[src/rtl/fft_pulse_window_if.sv]
// ============================================================================
//  Module   : fft_pulse_window_if
//  Brief    : Strobe/parameter inputs and window outputs of fft_pulse_window.
//  Revision : 1.0
// ============================================================================
`default_nettype none

interface fft_pulse_window_if #(
    parameter int CNT_W = 8
);
    logic             i_pulse;
    logic [CNT_W-1:0] i_delay;
    logic [CNT_W-1:0] i_len;
    logic             i_abort;
    logic             o_signal;
    logic             o_busy;
    logic             o_rise;
    logic             o_done;
    logic             o_drop;

    modport master (
        output i_pulse, i_delay, i_len, i_abort,
        input  o_signal, o_busy, o_rise, o_done, o_drop
    );

    modport slave (
        input  i_pulse, i_delay, i_len, i_abort,
        output o_signal, o_busy, o_rise, o_done, o_drop
    );
endinterface

`default_nettype wire

[src/rtl/fft_pulse_window.sv]
// ============================================================================
//  Module   : fft_pulse_window
//  Brief    : Turns a one-cycle strobe into a delayed window of programmable
//             length, with registered rise/done/drop markers.
//  Revision : 1.0
// ============================================================================
`default_nettype none

module fft_pulse_window #(
    parameter int CNT_W  = 8,
    parameter bit RETRIG = 1'b0
) (
    input  wire logic         i_clk,
    input  wire logic         i_rst,
    fft_pulse_window_if.slave bus
);
    localparam logic [1:0]       c_IDLE   = 2'd0;
    localparam logic [1:0]       c_DELAY  = 2'd1;
    localparam logic [1:0]       c_ACTIVE = 2'd2;
    localparam logic [CNT_W-1:0] c_ONE    = CNT_W'(1);

    logic [1:0]       r_state;
    logic [1:0]       w_state_nxt;
    logic [CNT_W-1:0] r_cnt;
    logic [CNT_W-1:0] w_cnt_nxt;
    logic [CNT_W-1:0] r_len;
    logic [CNT_W-1:0] w_len_nxt;
    logic             r_signal;
    logic             r_busy;
    logic             r_rise;
    logic             r_done;
    logic             r_drop;
    logic             w_busy_now;
    logic             w_accept;
    logic             w_reject;
    logic             w_sig_nxt;

    always_comb begin
        w_busy_now  = (r_state != c_IDLE);
        w_accept    = bus.i_pulse && !bus.i_abort && (bus.i_len != '0) &&
                      (!w_busy_now || RETRIG);
        // An abort swallows a same-cycle strobe without reporting it.
        w_reject    = bus.i_pulse && !bus.i_abort && !w_accept;
        w_state_nxt = r_state;
        w_cnt_nxt   = r_cnt;
        w_len_nxt   = r_len;
        if (bus.i_abort) begin
            w_state_nxt = c_IDLE;
            w_cnt_nxt   = '0;
        end else if (w_accept) begin
            w_len_nxt = bus.i_len;
            if (bus.i_delay == '0) begin
                w_state_nxt = c_ACTIVE;
                w_cnt_nxt   = bus.i_len;
            end else begin
                w_state_nxt = c_DELAY;
                w_cnt_nxt   = bus.i_delay;
            end
        end else begin
            case (r_state)
                c_DELAY: begin
                    if (r_cnt == c_ONE) begin
                        w_state_nxt = c_ACTIVE;
                        w_cnt_nxt   = r_len;
                    end else begin
                        w_cnt_nxt = r_cnt - c_ONE;
                    end
                end
                c_ACTIVE: begin
                    if (r_cnt == c_ONE) begin
                        w_state_nxt = c_IDLE;
                        w_cnt_nxt   = '0;
                    end else begin
                        w_cnt_nxt = r_cnt - c_ONE;
                    end
                end
                default: begin
                    w_state_nxt = c_IDLE;
                    w_cnt_nxt   = '0;
                end
            endcase
        end
        w_sig_nxt = (w_state_nxt == c_ACTIVE);
    end

    // Markers compare the next window level against the current one so they
    // line up with the first high / first low cycle of o_signal.
    always_ff @(posedge i_clk or posedge i_rst) begin
        if (i_rst) begin
            r_state  <= c_IDLE;
            r_cnt    <= '0;
            r_len    <= '0;
            r_signal <= 1'b0;
            r_busy   <= 1'b0;
            r_rise   <= 1'b0;
            r_done   <= 1'b0;
            r_drop   <= 1'b0;
        end else begin
            r_state  <= w_state_nxt;
            r_cnt    <= w_cnt_nxt;
            r_len    <= w_len_nxt;
            r_signal <= w_sig_nxt;
            r_busy   <= (w_state_nxt != c_IDLE);
            r_rise   <= w_sig_nxt && !r_signal;
            r_done   <= !w_sig_nxt && r_signal;
            r_drop   <= w_reject;
        end
    end

    assign bus.o_signal = r_signal;
    assign bus.o_busy   = r_busy;
    assign bus.o_rise   = r_rise;
    assign bus.o_done   = r_done;
    assign bus.o_drop   = r_drop;

endmodule

`default_nettype wire
[src/flat_wrapper.sv]
// flat-port wrapper written by rule: the top's interface ports become plain ports
module fft_pulse_window_flat 
#(
    parameter int CNT_W  = 8,
    parameter bit RETRIG = 1'b0
)
  (i_clk, i_rst, bus_i_pulse, bus_i_delay, bus_i_len, bus_i_abort, bus_o_signal, bus_o_busy, bus_o_rise, bus_o_done, bus_o_drop);
  fft_pulse_window_if #(.CNT_W(CNT_W)) bus_i ();
  input  wire logic i_clk;
  input  wire logic i_rst;
  input wire logic [$bits(bus_i.i_pulse)-1:0] bus_i_pulse;
  input wire logic [$bits(bus_i.i_delay)-1:0] bus_i_delay;
  input wire logic [$bits(bus_i.i_len)-1:0] bus_i_len;
  input wire logic [$bits(bus_i.i_abort)-1:0] bus_i_abort;
  output wire logic [$bits(bus_i.o_signal)-1:0] bus_o_signal;
  output wire logic [$bits(bus_i.o_busy)-1:0] bus_o_busy;
  output wire logic [$bits(bus_i.o_rise)-1:0] bus_o_rise;
  output wire logic [$bits(bus_i.o_done)-1:0] bus_o_done;
  output wire logic [$bits(bus_i.o_drop)-1:0] bus_o_drop;
  assign bus_i.i_pulse = bus_i_pulse;
  assign bus_i.i_delay = bus_i_delay;
  assign bus_i.i_len = bus_i_len;
  assign bus_i.i_abort = bus_i_abort;
  assign bus_o_signal = bus_i.o_signal;
  assign bus_o_busy = bus_i.o_busy;
  assign bus_o_rise = bus_i.o_rise;
  assign bus_o_done = bus_i.o_done;
  assign bus_o_drop = bus_i.o_drop;
  fft_pulse_window #(.CNT_W(CNT_W), .RETRIG(RETRIG)) u_core (.i_clk(i_clk), .i_rst(i_rst), .bus(bus_i));
endmodule
[config.mk]
export PLATFORM = asap7
export DESIGN_NAME = fft_pulse_window_flat
export DESIGN_NICKNAME = d
export VERILOG_FILES = /design/src/rtl/fft_pulse_window_if.sv /design/src/rtl/fft_pulse_window.sv /design/src/flat_wrapper.sv
export SDC_FILE = /design/constraint.sdc
export NUM_CORES = 1
export LEC_CHECK = 0
export BUFFER_PORTS_ARGS = -buffer_cell BUFx4_ASAP7_75t_R
export CORE_UTILIZATION = 25
export CORNER = TC
export DETAILED_ROUTE_END_ITERATION = 7
export PLACE_DENSITY = 0.52
export SLEW_MARGIN = 20
export SYNTH_ARGS = -nofsm -noshare
export SYNTH_HDL_FRONTEND = slang
export SYNTH_SLANG_ARGS = --single-unit
[constraint.sdc]
# times in ps, capacitances in fF
create_clock -name i_clk -period 285 [get_ports i_clk]
set_input_delay 0 -clock i_clk [delete_from_list [all_inputs] [get_ports i_clk]]
set_output_delay 0 -clock i_clk [all_outputs]
set_load 3 [all_outputs]
### After elaboration in Yosys (flattened, before gate mapping)

Cells that the tools add are included.
Widths: inputs -> output; s select.

| operators by class | value |
|---|---|
| magnitude comparators | 0 |
| reductions and logical operators | 16 |
| $add $sub $neg | 1 |
| mux-type cells | 12 |
| bitwise logic cells | 1 |
| equality and inequality tests | 4 |
| div/mod/pow operators | 0 |
| $mul | 0 |
| shifts and indexed selects | 0 |

Operators by type and width:

| cell | count |
|---|---|
| $mux 8 | 5 |
| $pmux 8 s2 | 1 |
| $mux 2 | 5 |
| $eq 8x1->1 const B | 1 |
| $logic_not 8->1 | 1 |
| $reduce_bool 8->1 | 1 |
| $sub 8x1->8 const B | 1 |
| $logic_and 1x1->1 | 6 |
| $logic_not 1->1 | 5 |
| $eq 2x2->1 const B | 2 |
| $pmux 2 s2 | 1 |
| $reduce_bool 2->1 | 2 |
| $eq 2x1->1 const B | 1 |
| $reduce_and 2->1 | 1 |
| $not 1->1 | 1 |

| word-level totals | value |
|---|---|
| bits in writable memories | 0 |
| logic and storage cells | 42 |
| memory bits (read-only) | 0 |
| bits in latches | 0 |
| input bits | 20 |
| memories | 0 |
| bits in registers | 23 |

### Logic depth before layout (Yosys ltp)

Gate-level depths: netlist (run 1).

| depth | value |
|---|---|
| depth after elaboration | 9 |
| depth in mapped cells | 7 |

### Worst setup path after synthesis (run 1)

No wires, ideal clock.

| timing path | value |
|---|---|
| path kind | register to register |
| from | reg u_core.r_cnt[1] |
| to | reg u_core.r_rise (netlist: u_core.bus.o_rise) |
| cell stages (with the launch flop) | 7 |
| data arrival time | 238.1 ps |
| data required time | 266.2 ps |
| library setup time | 18.8 ps |
| slack | 28.1 ps |
| period minus slack after synthesis | 256.9 ps |
| buffers on the path | 1 |
| path through | DFFASRHQNx1 AND3x1 AND4x1 BUFx2 AND2x2 OA31x2 AND2x2 |

| on the way | value |
|---|---|
| word-level cells in the longest chain between the ends | 7 |
| elaborated cells between the ends (all ways) | 8 |
| those cells by class | eq/ne: 2; mux: 5; reduce/logical: 1 |

RTL lines:

| element | line | RTL |
|---|---|---|
| start, declared | fft_pulse_window.sv:24 | `logic [CNT_W-1:0] r_cnt;` |
| start signal, assigned | fft_pulse_window.sv:100 | `r_cnt <= w_cnt_nxt;` |
| $eq 8x1->1 (*) | fft_pulse_window.sv:62, fft_pulse_window.sv:70 |  |
| $mux 2 (on tied branches) | fft_pulse_window.sv:70, fft_pulse_window.sv:62 |  |
| $pmux 2 s2 (*) | fft_pulse_window.sv:60 | `case (r_state)` |
| $mux 2 (*) | fft_pulse_window.sv:50 | `end else if (w_accept) begin` |
| $mux 2 (*) | fft_pulse_window.sv:47 | `if (bus.i_abort) begin` |
| $eq 2x2->1 (*) | fft_pulse_window.sv:83 | `w_sig_nxt = (w_state_nxt == c_ACTIVE);` |
| net u_core.w_sig_nxt | fft_pulse_window.sv:36 | `logic w_sig_nxt;` |
| $logic_and 1x1->1 (*) | fft_pulse_window.sv:104 | `r_rise <= w_sig_nxt && !r_signal;` |
| end signal, assigned | fft_pulse_window.sv:104 |  |
| end, declared | fft_pulse_window.sv:30 | `logic r_rise;` |

Mark *: on every way through the listed nets, which the timed path passes. The rest lies on a longest branch.
A chain may end at the register's enable or synchronous reset.

### Final worst setup path (run 1)

| timing path | value |
|---|---|
| from | reg u_core.r_cnt[2] |
| to | reg u_core.r_rise (netlist: u_core.bus.o_rise) |

Same word-level chain as after synthesis.

==> flow_metrics.py, run 1 <==
metrics = {
    "place": {
        "dp_hpwl_um": 326,
        "placed_area_sq_um": 23.9,
        "gp_congestion": 0.544,
        "post-place-ws_ps": 14.2,
        "port_buffers": 24,
    },
    "timing": {
        "min_period_over_period": 0.981,
        "setup_tns_ps": 0,
        "min_period_ps": 280,
        "clock_skew_ps": 5.10,
        "drv_slew": 0,
        "max_freq_mhz": 3580,
        "setup_ws_ps": 5.47,
        "maxSlewHeadroom": 0.399,
        "hold_violations": 4,
        "rsz0062_at_grt": "no",
        "setup_viol": 0,
        "holdWs_ps": -1.61,
        "tightest_slew_ps": 192,
    },
    "clock_network": {
        "cts_tree": "done",
        "clkTransAtPathRegs_ps": 42,
        "h-tree-depth": 1,
        "cts_buffers": 3,
        "cts_max_path_buffers": 2,
        "cts_sinks": 22,
        "cts_root_buf": "BUFx2",
        "cts-resized-gates": 0,
        "insertion_delay_ps": 50,
    },
    "detailed_routing": {
        "wl_per_cell_um": 1.56,
        "dr.pass1.iters": 4,
        "via_per_inst": 5.58,
        "postRouteAntennaNets": 0,
        "drc": 0,
        "wl_um": 423,
        "vias": 1511,
        "drt_iter0_drc": 35,
    },
    "global_route": {
        "grt.overflow.total": 0,
        "grt_util_all_layers": 0.0472,
        "grt_max_degree": 23,
        "grt_pass1_vias": 1440,
        "grt_pass1_wl_um": 681,
    },
    "cells_and_area": {
        "filler_cell_count": 380,
        "diodes": 0,
        "drive_gt1_frac": 0.474,
        "fin_area_sq_um": 26.3,
        "layout.nets": 230,
        "areaGrowthSynthToFinish_pct": 41.9,
        "utilization": 0.368,
    },
    "yosys": {
        "synth_most_common_cell": "DFFASRHQNx1",
        "synth.distinct_cells": 28,
        "synth_area_leaders": "DFFASRHQNx1 (45%), OA21x2 (7.7%), AND3x1 (4.7%)",
        "syn_avg_cell_area_sq_um": 0.143,
        "syn-cell-area_sq_um": 18.5,
        "synth-seq-cells": 22,
        "ys_seq_area_frac": 0.450,
        "synthTopCellsByCount": "DFFASRHQNx1 (22), INVx1 (18), OA21x2 (14)",
        "synth_top_area_share": 0.450,
        "ys.flop_type": "DFFASRHQNx1",
        "synthArstFlopShare": 1.00,
        "yosysWarnings": 1,
        "yosysTopAreaCell": "DFFASRHQNx1",
        "syn-instance-count": 130,
    },
    "setup_path": {
        "cp-end-kind": "flop",
        "reg2reg_to": "u_core.bus.o_rise",
        "r2r-start": "u_core.r_cnt[2]",
        "reg2reg_depth": 5,
        "critPathKind": "reg -> reg",
        "cp.arrival_ps": 315,
        "required_ps": 321,
        "critPathLaunchType": "flop",
        "r2r_setup_slack_ps": 5,
        "critPathMaxFanout": 9,
    },
    "power": {
        "powerDensity_mw_per_mm2": 7940,
        "p_leak_uw": 0.0190,
        "ir_drop_mv": 2.02,
    },
    "outcome": {
        "violations": "hold timing",
        "status": "complete, but fails checks",
    },
    "run": {
        "max-cap-violations": 0,
    },
    "floorplanning": {
        "rows": 31,
        "dieArea_sq_um": 113,
        "ios": 25,
        "die_h_um": 10.6,
        "start_util": 0.259,
        "die_w_um": 10.6,
        "core_area_sq_um": 71.4,
    },
    "worst_hold_path": {
        "hold_path.class": "in -> async",
    },
}
==> repair_timing <==
item / 4_1_cts / 5_1_grt
setup buffers: 0 / 0
setup endpoints to repair: 0 / 0
endpoints found under the hold margin: 17 / 0
hold buffers: 29 / 0
==> sequential cells by signal (all words and copies together) (netlist names) <==
register,cells
u_core.bus.o_busy,1
u_core.bus.o_done,1
u_core.bus.o_drop,1
u_core.bus.o_rise,1
u_core.bus.o_signal,1
u_core.r_cnt,8
u_core.r_len,8
u_core.r_state,1
==> stage by stage <==
stage,power (uW),instances
after floorplan,144,151
after global placement,162,238
after detailed placement,162,238
after CTS,210,271
after global routing,216,271
final,209,271
==> logic make-up after synthesis <==
family / count (synthesis) / synth area share
buffers and inverters: 25 / 0.0700
xor gates and xnor gates: 6 / 0.0519
AOI/OAI and AO/OA: 40 / 0.240
DFF: 22 / 0.450
and+or+nand+nor: 36 / 0.186
other: 1 / 0.00236
==> critical path, stage by stage (launching register included) <==
cell and delay, ps:
DFFASRHQNx1 80, AND3x1 34, AND4x1 60, AND2x2 36
OA31x2 31, AND2x2 22
==> how the worst max path moves through the flow <==
stage	from	end	slack [ps]	cells past startpoint
final	u_core.r_cnt[2]	u_core.bus.o_rise	5	5
after floorplan	u_core.r_cnt[1]	u_core.bus.o_rise	28	6
after global routing	u_core.r_cnt[2]	u_core.bus.o_rise	2	5
after global placement	u_core.r_cnt[2]	u_core.bus.o_rise	16	5
after CTS	u_core.r_cnt[2]	u_core.bus.o_rise	9	5
after detailed placement	u_core.r_cnt[2]	u_core.bus.o_rise	14	5
==> per-layer routing <==
layer / vias up / part of all wire / track usage / wire length [um]
M1: 598 / - / - / -
M2: 810 / 0.43 / 0.115 / 182
M3: 87 / 0.44 / 0.0865 / 186
M4: 16 / 0.090 / 0.0152 / 38
M5: 0 / 0.035 / 0.0147 / 15
M6: 0 / 0 / 0 / 0
M7: - / 0 / 0 / 0
==> layout by cell type (no fill, tap or decap) <==
master and instances:
AND5x1 1, AO221x1 3, AND3x1 10, NAND2x1 2
AO32x1 6, DFFASRHQNx1 22, AND3x2 1, XOR2x2 1
OR2x2 1, BUFx3 8, AO33x2 1, AOI21x1 1
NOR3x1 2, INVx1 18, OA211x2 2, AND2x2 7
OR3x1 3, OA31x2 1, XNOR2x2 5, AO222x2 1
OR5x1 1, NOR2x1 3, TIEHIx1 22, OR4x1 2
AND4x1 3, INVx3 1, AO21x1 10, BUFx2 32
BUFx4 24, OAI21x1 1, OA21x2 14
==> where the power goes <==
part,switching (uW),total (uW),leakage [uW],internal [uW]
combinational,34.7,82.9,0.0152,48.1
sequential,5.21,83.7,0.00360,78.5
clock,29.8,42.3,0.000281,12.4
==> layout make-up <==
cell class,count,area [sq um],area share
Multi-Input combinational cell,82,8.85,0.336
Tap cell,62,1.81,0.0687
Clock inverter,1,0.0729,0.00277
Inverter,18,0.787,0.0299
Tie cell,22,0.962,0.0366
Sequential cell,22,8.34,0.317
Clock buffer,3,0.219,0.00831
Timing Repair Buffer,61,5.26,0.200
(Power assumes the default switching activity.)
==> run 2: changes to the inputs <==
Settings changed: ABC_CLOCK_PERIOD_IN_PS set to 285, CORE_ASPECT_RATIO set to 1.4.
==> run 2 against run 1 <==
The run still ends with hold timing unresolved. Register-to-register slack improved by 5 ps. Hold slack improved by 0.81 ps. Global-route usage increased by 0.38 points. Clock power increased by 22%. Wire length increased by 7.1%. Maximum frequency increased by 1.7%. First-iteration DRC count increased by 11%. Utilization increased by 0.059 points. Sequential share of layout area decreased by 0.43 points. Sequential cell count unchanged. Sequential power about the same. Setup slack improved by 4.7 ps. Largest power group unchanged.
==> flow_metrics.py, run 2 (synthesis gave the netlist of run 1 again) <==
metrics = {
    "detailed_routing": {
        "wl_um": 453,
        "postRouteAntennaNets": 0,
        "drt_iter0_drc": 39,
        "via_per_inst": 5.49,
        "wl_per_cell_um": 1.61,
        "vias": 1547,
        "drc": 0,
        "dr.pass1.iters": 4,
    },
    "setup_path": {
        "critPathLaunchType": "flop",
        "r2r-start": "u_core.r_cnt[4]",
        "crit_top_cell": "AND2x2",
        "critPathMaxFanout": 9,
        "cp_num_buf_inv": 0,
        "startpoint": "u_core.r_cnt[4]",
        "max_stage_delay_ps": 75,
        "crit_family": "simple AND/OR/NAND/NOR gates",
        "cp.arrival_ps": 309,
        "cp-end-kind": "flop",
        "cp_cell_sequence": "AND3x1 > AND4x1 > AND2x2 > OA31x2 > AND2x2",
        "slowest_stage": "DFFASRHQNx1",
        "critPathKind": "reg -> reg",
        "required_ps": 320,
    },
    "global_route": {
        "grt_max_degree": 23,
        "grt_pass1_vias": 1510,
        "grt_pass1_wl_um": 729,
        "grt_util_all_layers": 0.0510,
        "grt.overflow.total": 0,
    },
    "power": {
        "ir_drop_mv": 1.90,
        "powerDensity_mw_per_mm2": 8160,
        "p_leak_uw": 0.0190,
    },
    "floorplanning": {
        "start_util": 0.256,
        "core_area_sq_um": 72.3,
        "rows": 37,
        "die_w_um": 9.28,
        "ios": 25,
        "die_h_um": 12.2,
        "dieArea_sq_um": 113,
    },
    "place": {
        "dp_cells": 249,
        "port_buffers": 24,
        "dp_hpwl_um": 340,
        "gp_congestion": 0.498,
    },
    "cells_and_area": {
        "diodes": 0,
        "areaGrowthSynthToFinish_pct": 43.9,
        "utilization": 0.369,
        "reg.largest.list": "u_core.r_cnt x8, u_core.r_len x8",
        "layout.cells.non_filler": 282,
        "final_cell_mix": "BUFx2 (32), BUFx4 (24), DFFASRHQNx1 (22), TIEHIx1 (22), INVx1 (18)",
        "layout.nets": 229,
        "filler_cell_count": 368,
        "drive_gt1_frac": 0.471,
        "layout.cells.most_common": "BUFx2",
    },
    "timing": {
        "setup_viol": 0,
        "clock_skew_ps": 4.86,
        "drv_slew": 0,
        "min_period_ps": 275,
        "rsz0062_at_grt": "no",
        "max_freq_mhz": 3640,
        "holdWs_ps": -0.792,
        "maxSlewHeadroom": 0.389,
        "tightest_slew_ps": 195,
        "hold_violations": 1,
        "setup_tns_ps": 0,
        "min_period_over_period": 0.964,
    },
    "clock_network": {
        "cts_root_buf": "BUFx2",
        "insertion_delay_ps": 49,
        "h-tree-depth": 1,
        "cts_buffers": 3,
        "clkTransAtPathRegs_ps": 40,
        "cts_sinks": 22,
        "cts_max_path_buffers": 2,
        "cts_tree": "done",
    },
    "run": {
        "max-cap-violations": 0,
    },
    "outcome": {
        "violations": "hold timing",
        "status": "complete, but fails checks",
    },
    "worst_hold_path": {
        "hold_path.class": "in -> async",
    },
}
-- run 2: changes by cell type in the layout (fill, tap and decap cells not counted), sizes merged --
cell,delta
INV,-1
-- run 2: area by class of cell --
class	instances	area, sq um	area share
multi-input cells	82	8.85	0.332
flip-flops and latches	22	8.34	0.313
repair buffers	60	5.18	0.194
well taps	74	2.16	0.0809
tie cells	22	0.962	0.0361
inverters	18	0.787	0.0295
clock buffers	4	0.394	0.0148
-- run 2: routing by layer --
layer | global-route usage | wire (um) | vias up
M1 | - | - | 596
M2 | 0.0998 | 157 | 864
M3 | 0.116 | 252 | 70
M4 | 0.00860 | 24 | 17
M5 | 0.0215 | 19 | 0
M6 | 0 | 0 | 0
M7 | 0 | 0 | -
-- run 2: per-stage QoR --
stage          setup WS (ps)  total power (uW)  instance area, sq um  hold WS (ps)
2_1_floorplan           28.1               144                  19.4         -3.08
3_3_place_gp            20.3               161                  24.2          21.0
3_5_place_dp            16.0               161                  24.2          21.3
4_1_cts                 11.0               218                  26.7         0.205
5_1_grt                 3.85               224                  26.7          2.39
6_report                10.1               218                  26.7        -0.792
-- run 2: final timing paths --
check,endpoint,slack (ps),cells past startpoint
setup / recovery,u_core.bus.o_rise,10,5
hold / removal,u_core.r_state[0],-0.8,2
setup reg to reg,u_core.bus.o_rise,10,5
hold reg to reg,u_core.r_len[7],73,2
max in group asynchronous,u_core.r_len[3],249,2
min in group i_clk,u_core.r_cnt[0],3,3
-- run 2: worst reg2reg max path, delay by kind of cell, from the launching register on --
kind,cells,stage delay [ps]
flip-flops,1,75
AND/OR/NAND/NOR,4,156
AO/OA/AOI/OAI,1,30
-- run 2: repair_timing --
action	in CTS	in global routing
hold endpoints to repair	17	0
hold buffers	29	0
gates resized for setup	0	0
setup buffers	0	0
-- run 2: report_power, final --
group | switching [uW] | internal (uW)
Sequential | 5.40 | 78.5
Combinational | 34.3 | 47.7
Clock | 29.0 | 22.7
Total | 68.7 | 149
==> run 3: changes to the inputs <==
Settings changed: CTS_BUF_LIST set to BUFx8_ASAP7_75t_R, SLEW_MARGIN 20 to unset.
==> run 3 against run 2 <==
Via count fell by 4.7%. Clock-buffer cell count is the same. Critical path depth unchanged. Setup slack better by 4.3 ps. Utilization is 1.2 points lower. First-iteration DRC count decreased by 31%. Sequential cell count stayed put. The flow now finishes without violations.
==> flow_metrics.py, run 3 (synthesis gave the netlist of run 1 again) <==
metrics = {
    "timing": {
        "min_period_over_period": 0.949,
        "drv_slew": 0,
        "max_freq_mhz": 3700,
        "maxSlewHeadroom": 0.397,
        "clock_skew_ps": 1.94,
        "min_period_ps": 271,
        "setup_viol": 0,
        "setup_tns_ps": 0,
        "hold_violations": 0,
        "tightest_slew_ps": 193,
        "rsz0062_at_grt": "no",
    },
    "setup_path": {
        "cp_cell_sequence": "AND3x1 > AND4x1 > AND2x2 > OA31x2 > AND2x2",
        "critPathMaxFanout": 9,
        "path_depth": 5,
        "required_ps": 314,
        "cp.arrival_ps": 299,
        "cp-end-kind": "flop",
        "endpoint": "u_core.bus.o_rise",
        "crit_family": "simple AND/OR/NAND/NOR gates",
        "startpoint": "u_core.r_cnt[2]",
        "slowest_stage": "DFFASRHQNx1",
        "r2r-start": "u_core.r_cnt[2]",
        "critPathKind": "reg -> reg",
        "max_stage_delay_ps": 73,
        "crit_top_cell": "AND2x2",
        "r2r_setup_slack_ps": 14,
        "critPathLaunchType": "flop",
        "reg2reg_to": "u_core.bus.o_rise",
        "cp_num_buf_inv": 0,
        "reg2reg_depth": 5,
    },
    "global_route": {
        "grt_util_all_layers": 0.0495,
        "grt_pass1_vias": 1436,
        "grt_pass1_wl_um": 707,
        "grt_max_degree": 23,
        "grt.overflow.total": 0,
    },
    "clock_network": {
        "insertion_delay_ps": 45,
        "cts_root_buf": "BUFx8",
        "cts_buffers": 3,
        "cts-resized-gates": 0,
        "clkTransAtPathRegs_ps": 16,
        "cts_tree": "done",
        "cts_sinks": 22,
        "h-tree-depth": 1,
        "cts_max_path_buffers": 2,
    },
    "detailed_routing": {
        "dr.pass1.iters": 3,
        "vias": 1474,
        "wl_per_cell_um": 1.63,
        "m2_length_um": 151,
        "via_per_inst": 5.54,
        "drc": 0,
        "postRouteAntennaNets": 0,
        "wl_m4_um": 25,
        "drt_iter0_drc": 27,
        "wl_um": 433,
        "route.m3.wl_um": 235,
    },
    "floorplanning": {
        "die_w_um": 9.28,
        "start_util": 0.256,
        "rows": 37,
        "dieArea_sq_um": 113,
        "ios": 25,
        "core_area_sq_um": 72.3,
        "die_h_um": 12.2,
    },
    "cells_and_area": {
        "layout.cells.most_common": "BUFx4",
        "areaGrowthSynthToFinish_pct": 39.3,
        "layout.nets": 213,
        "layout.cells.non_filler": 266,
        "reg.largest.list": "u_core.r_cnt x8, u_core.r_len x8",
        "final_cell_mix": "BUFx4 (24), DFFASRHQNx1 (22), TIEHIx1 (22), INVx1 (18), OA21x2 (14)",
        "diodes": 0,
        "drive_gt1_frac": 0.427,
    },
    "place": {
        "gp_congestion": 0.498,
        "dp_cells": 249,
        "dp_hpwl_um": 340,
        "port_buffers": 24,
    },
    "power": {
        "powerDensity_mw_per_mm2": 9280,
        "ir_drop_mv": 2.43,
        "p_leak_uw": 0.0184,
    },
    "run": {
        "max-cap-violations": 0,
    },
    "worst_hold_path": {
        "hold_path.class": "in -> reg",
    },
    "outcome": {
        "status": "completed",
    },
}
-- run 3: changes by cell type in the layout (fill, tap and decap cells not counted) --
cell	previous run	this run
BUFx2	32	13
BUFx8	1	4
-- run 3: worst min-delay path, stage by stage --
cell and delay [ps]:
BUFx2 13, BUFx4 22, BUFx2 18, NOR2x1 10
-- run 3: worst min path at each step --
stage,startpoint,end,cells after the start
floorplan,bus_i_abort,u_core.r_state[0],1
global placement,bus_i_abort,u_core.r_state[0],2
detailed placement,bus_i_abort,u_core.r_state[0],2
CTS,bus_i_abort,u_core.r_state[0],4
global route,bus_i_abort,u_core.r_state[0],4
finish,bus_i_abort,u_core.r_state[0],4
-- run 3: routing by layer --
metal  up-vias  share of wire  track usage
M4          17          0.058      0.00896
M5           0          0.048       0.0234
M3          64           0.54        0.110
M2         829           0.35       0.0976
M1         564              -            -
M6           0              0            0
M7           -              0            0
-- run 3: timing repair --
item	in CTS	in global routing
hold endpoints to repair	11	0
setup buffers	0	0
hold buffers	13	0
-- run 3: final cells by class --
type                    instances  area [sq um]
multi-input cells              82          8.85
inverters                      18         0.787
repair buffers                 44          4.01
fillers                       363          46.5
flip-flops and latches         22          8.34
tie cells                      22         0.962
clock buffers                   4         0.700
well taps                      74          2.16
-- run 3: where the power goes --
group | leakage, uW | total [uW] | internal, uW | switching, uW
clock | 0.000955 | 76.8 | 47.6 | 29.2
sequential | 0.00360 | 84.8 | 79.4 | 5.37
combinational | 0.0138 | 77.9 | 44.9 | 33.0
total | 0.0184 | 239 | 172 | 67.6
-- run 3: metrics by stage --
step	utilization	area [sq um]	total power, uW	hold WS, ps	setup WS, ps
after floorplan	-	19.4	144	-3.08	28.1
after global placement	0.334	24.2	161	21.0	20.3
after CTS	0.357	25.8	242	1.23	14.0
after global routing	0.357	25.8	248	1.14	6.60
final	0.357	25.8	239	2.48	14.5
after detailed placement	0.334	24.2	161	21.3	16.0
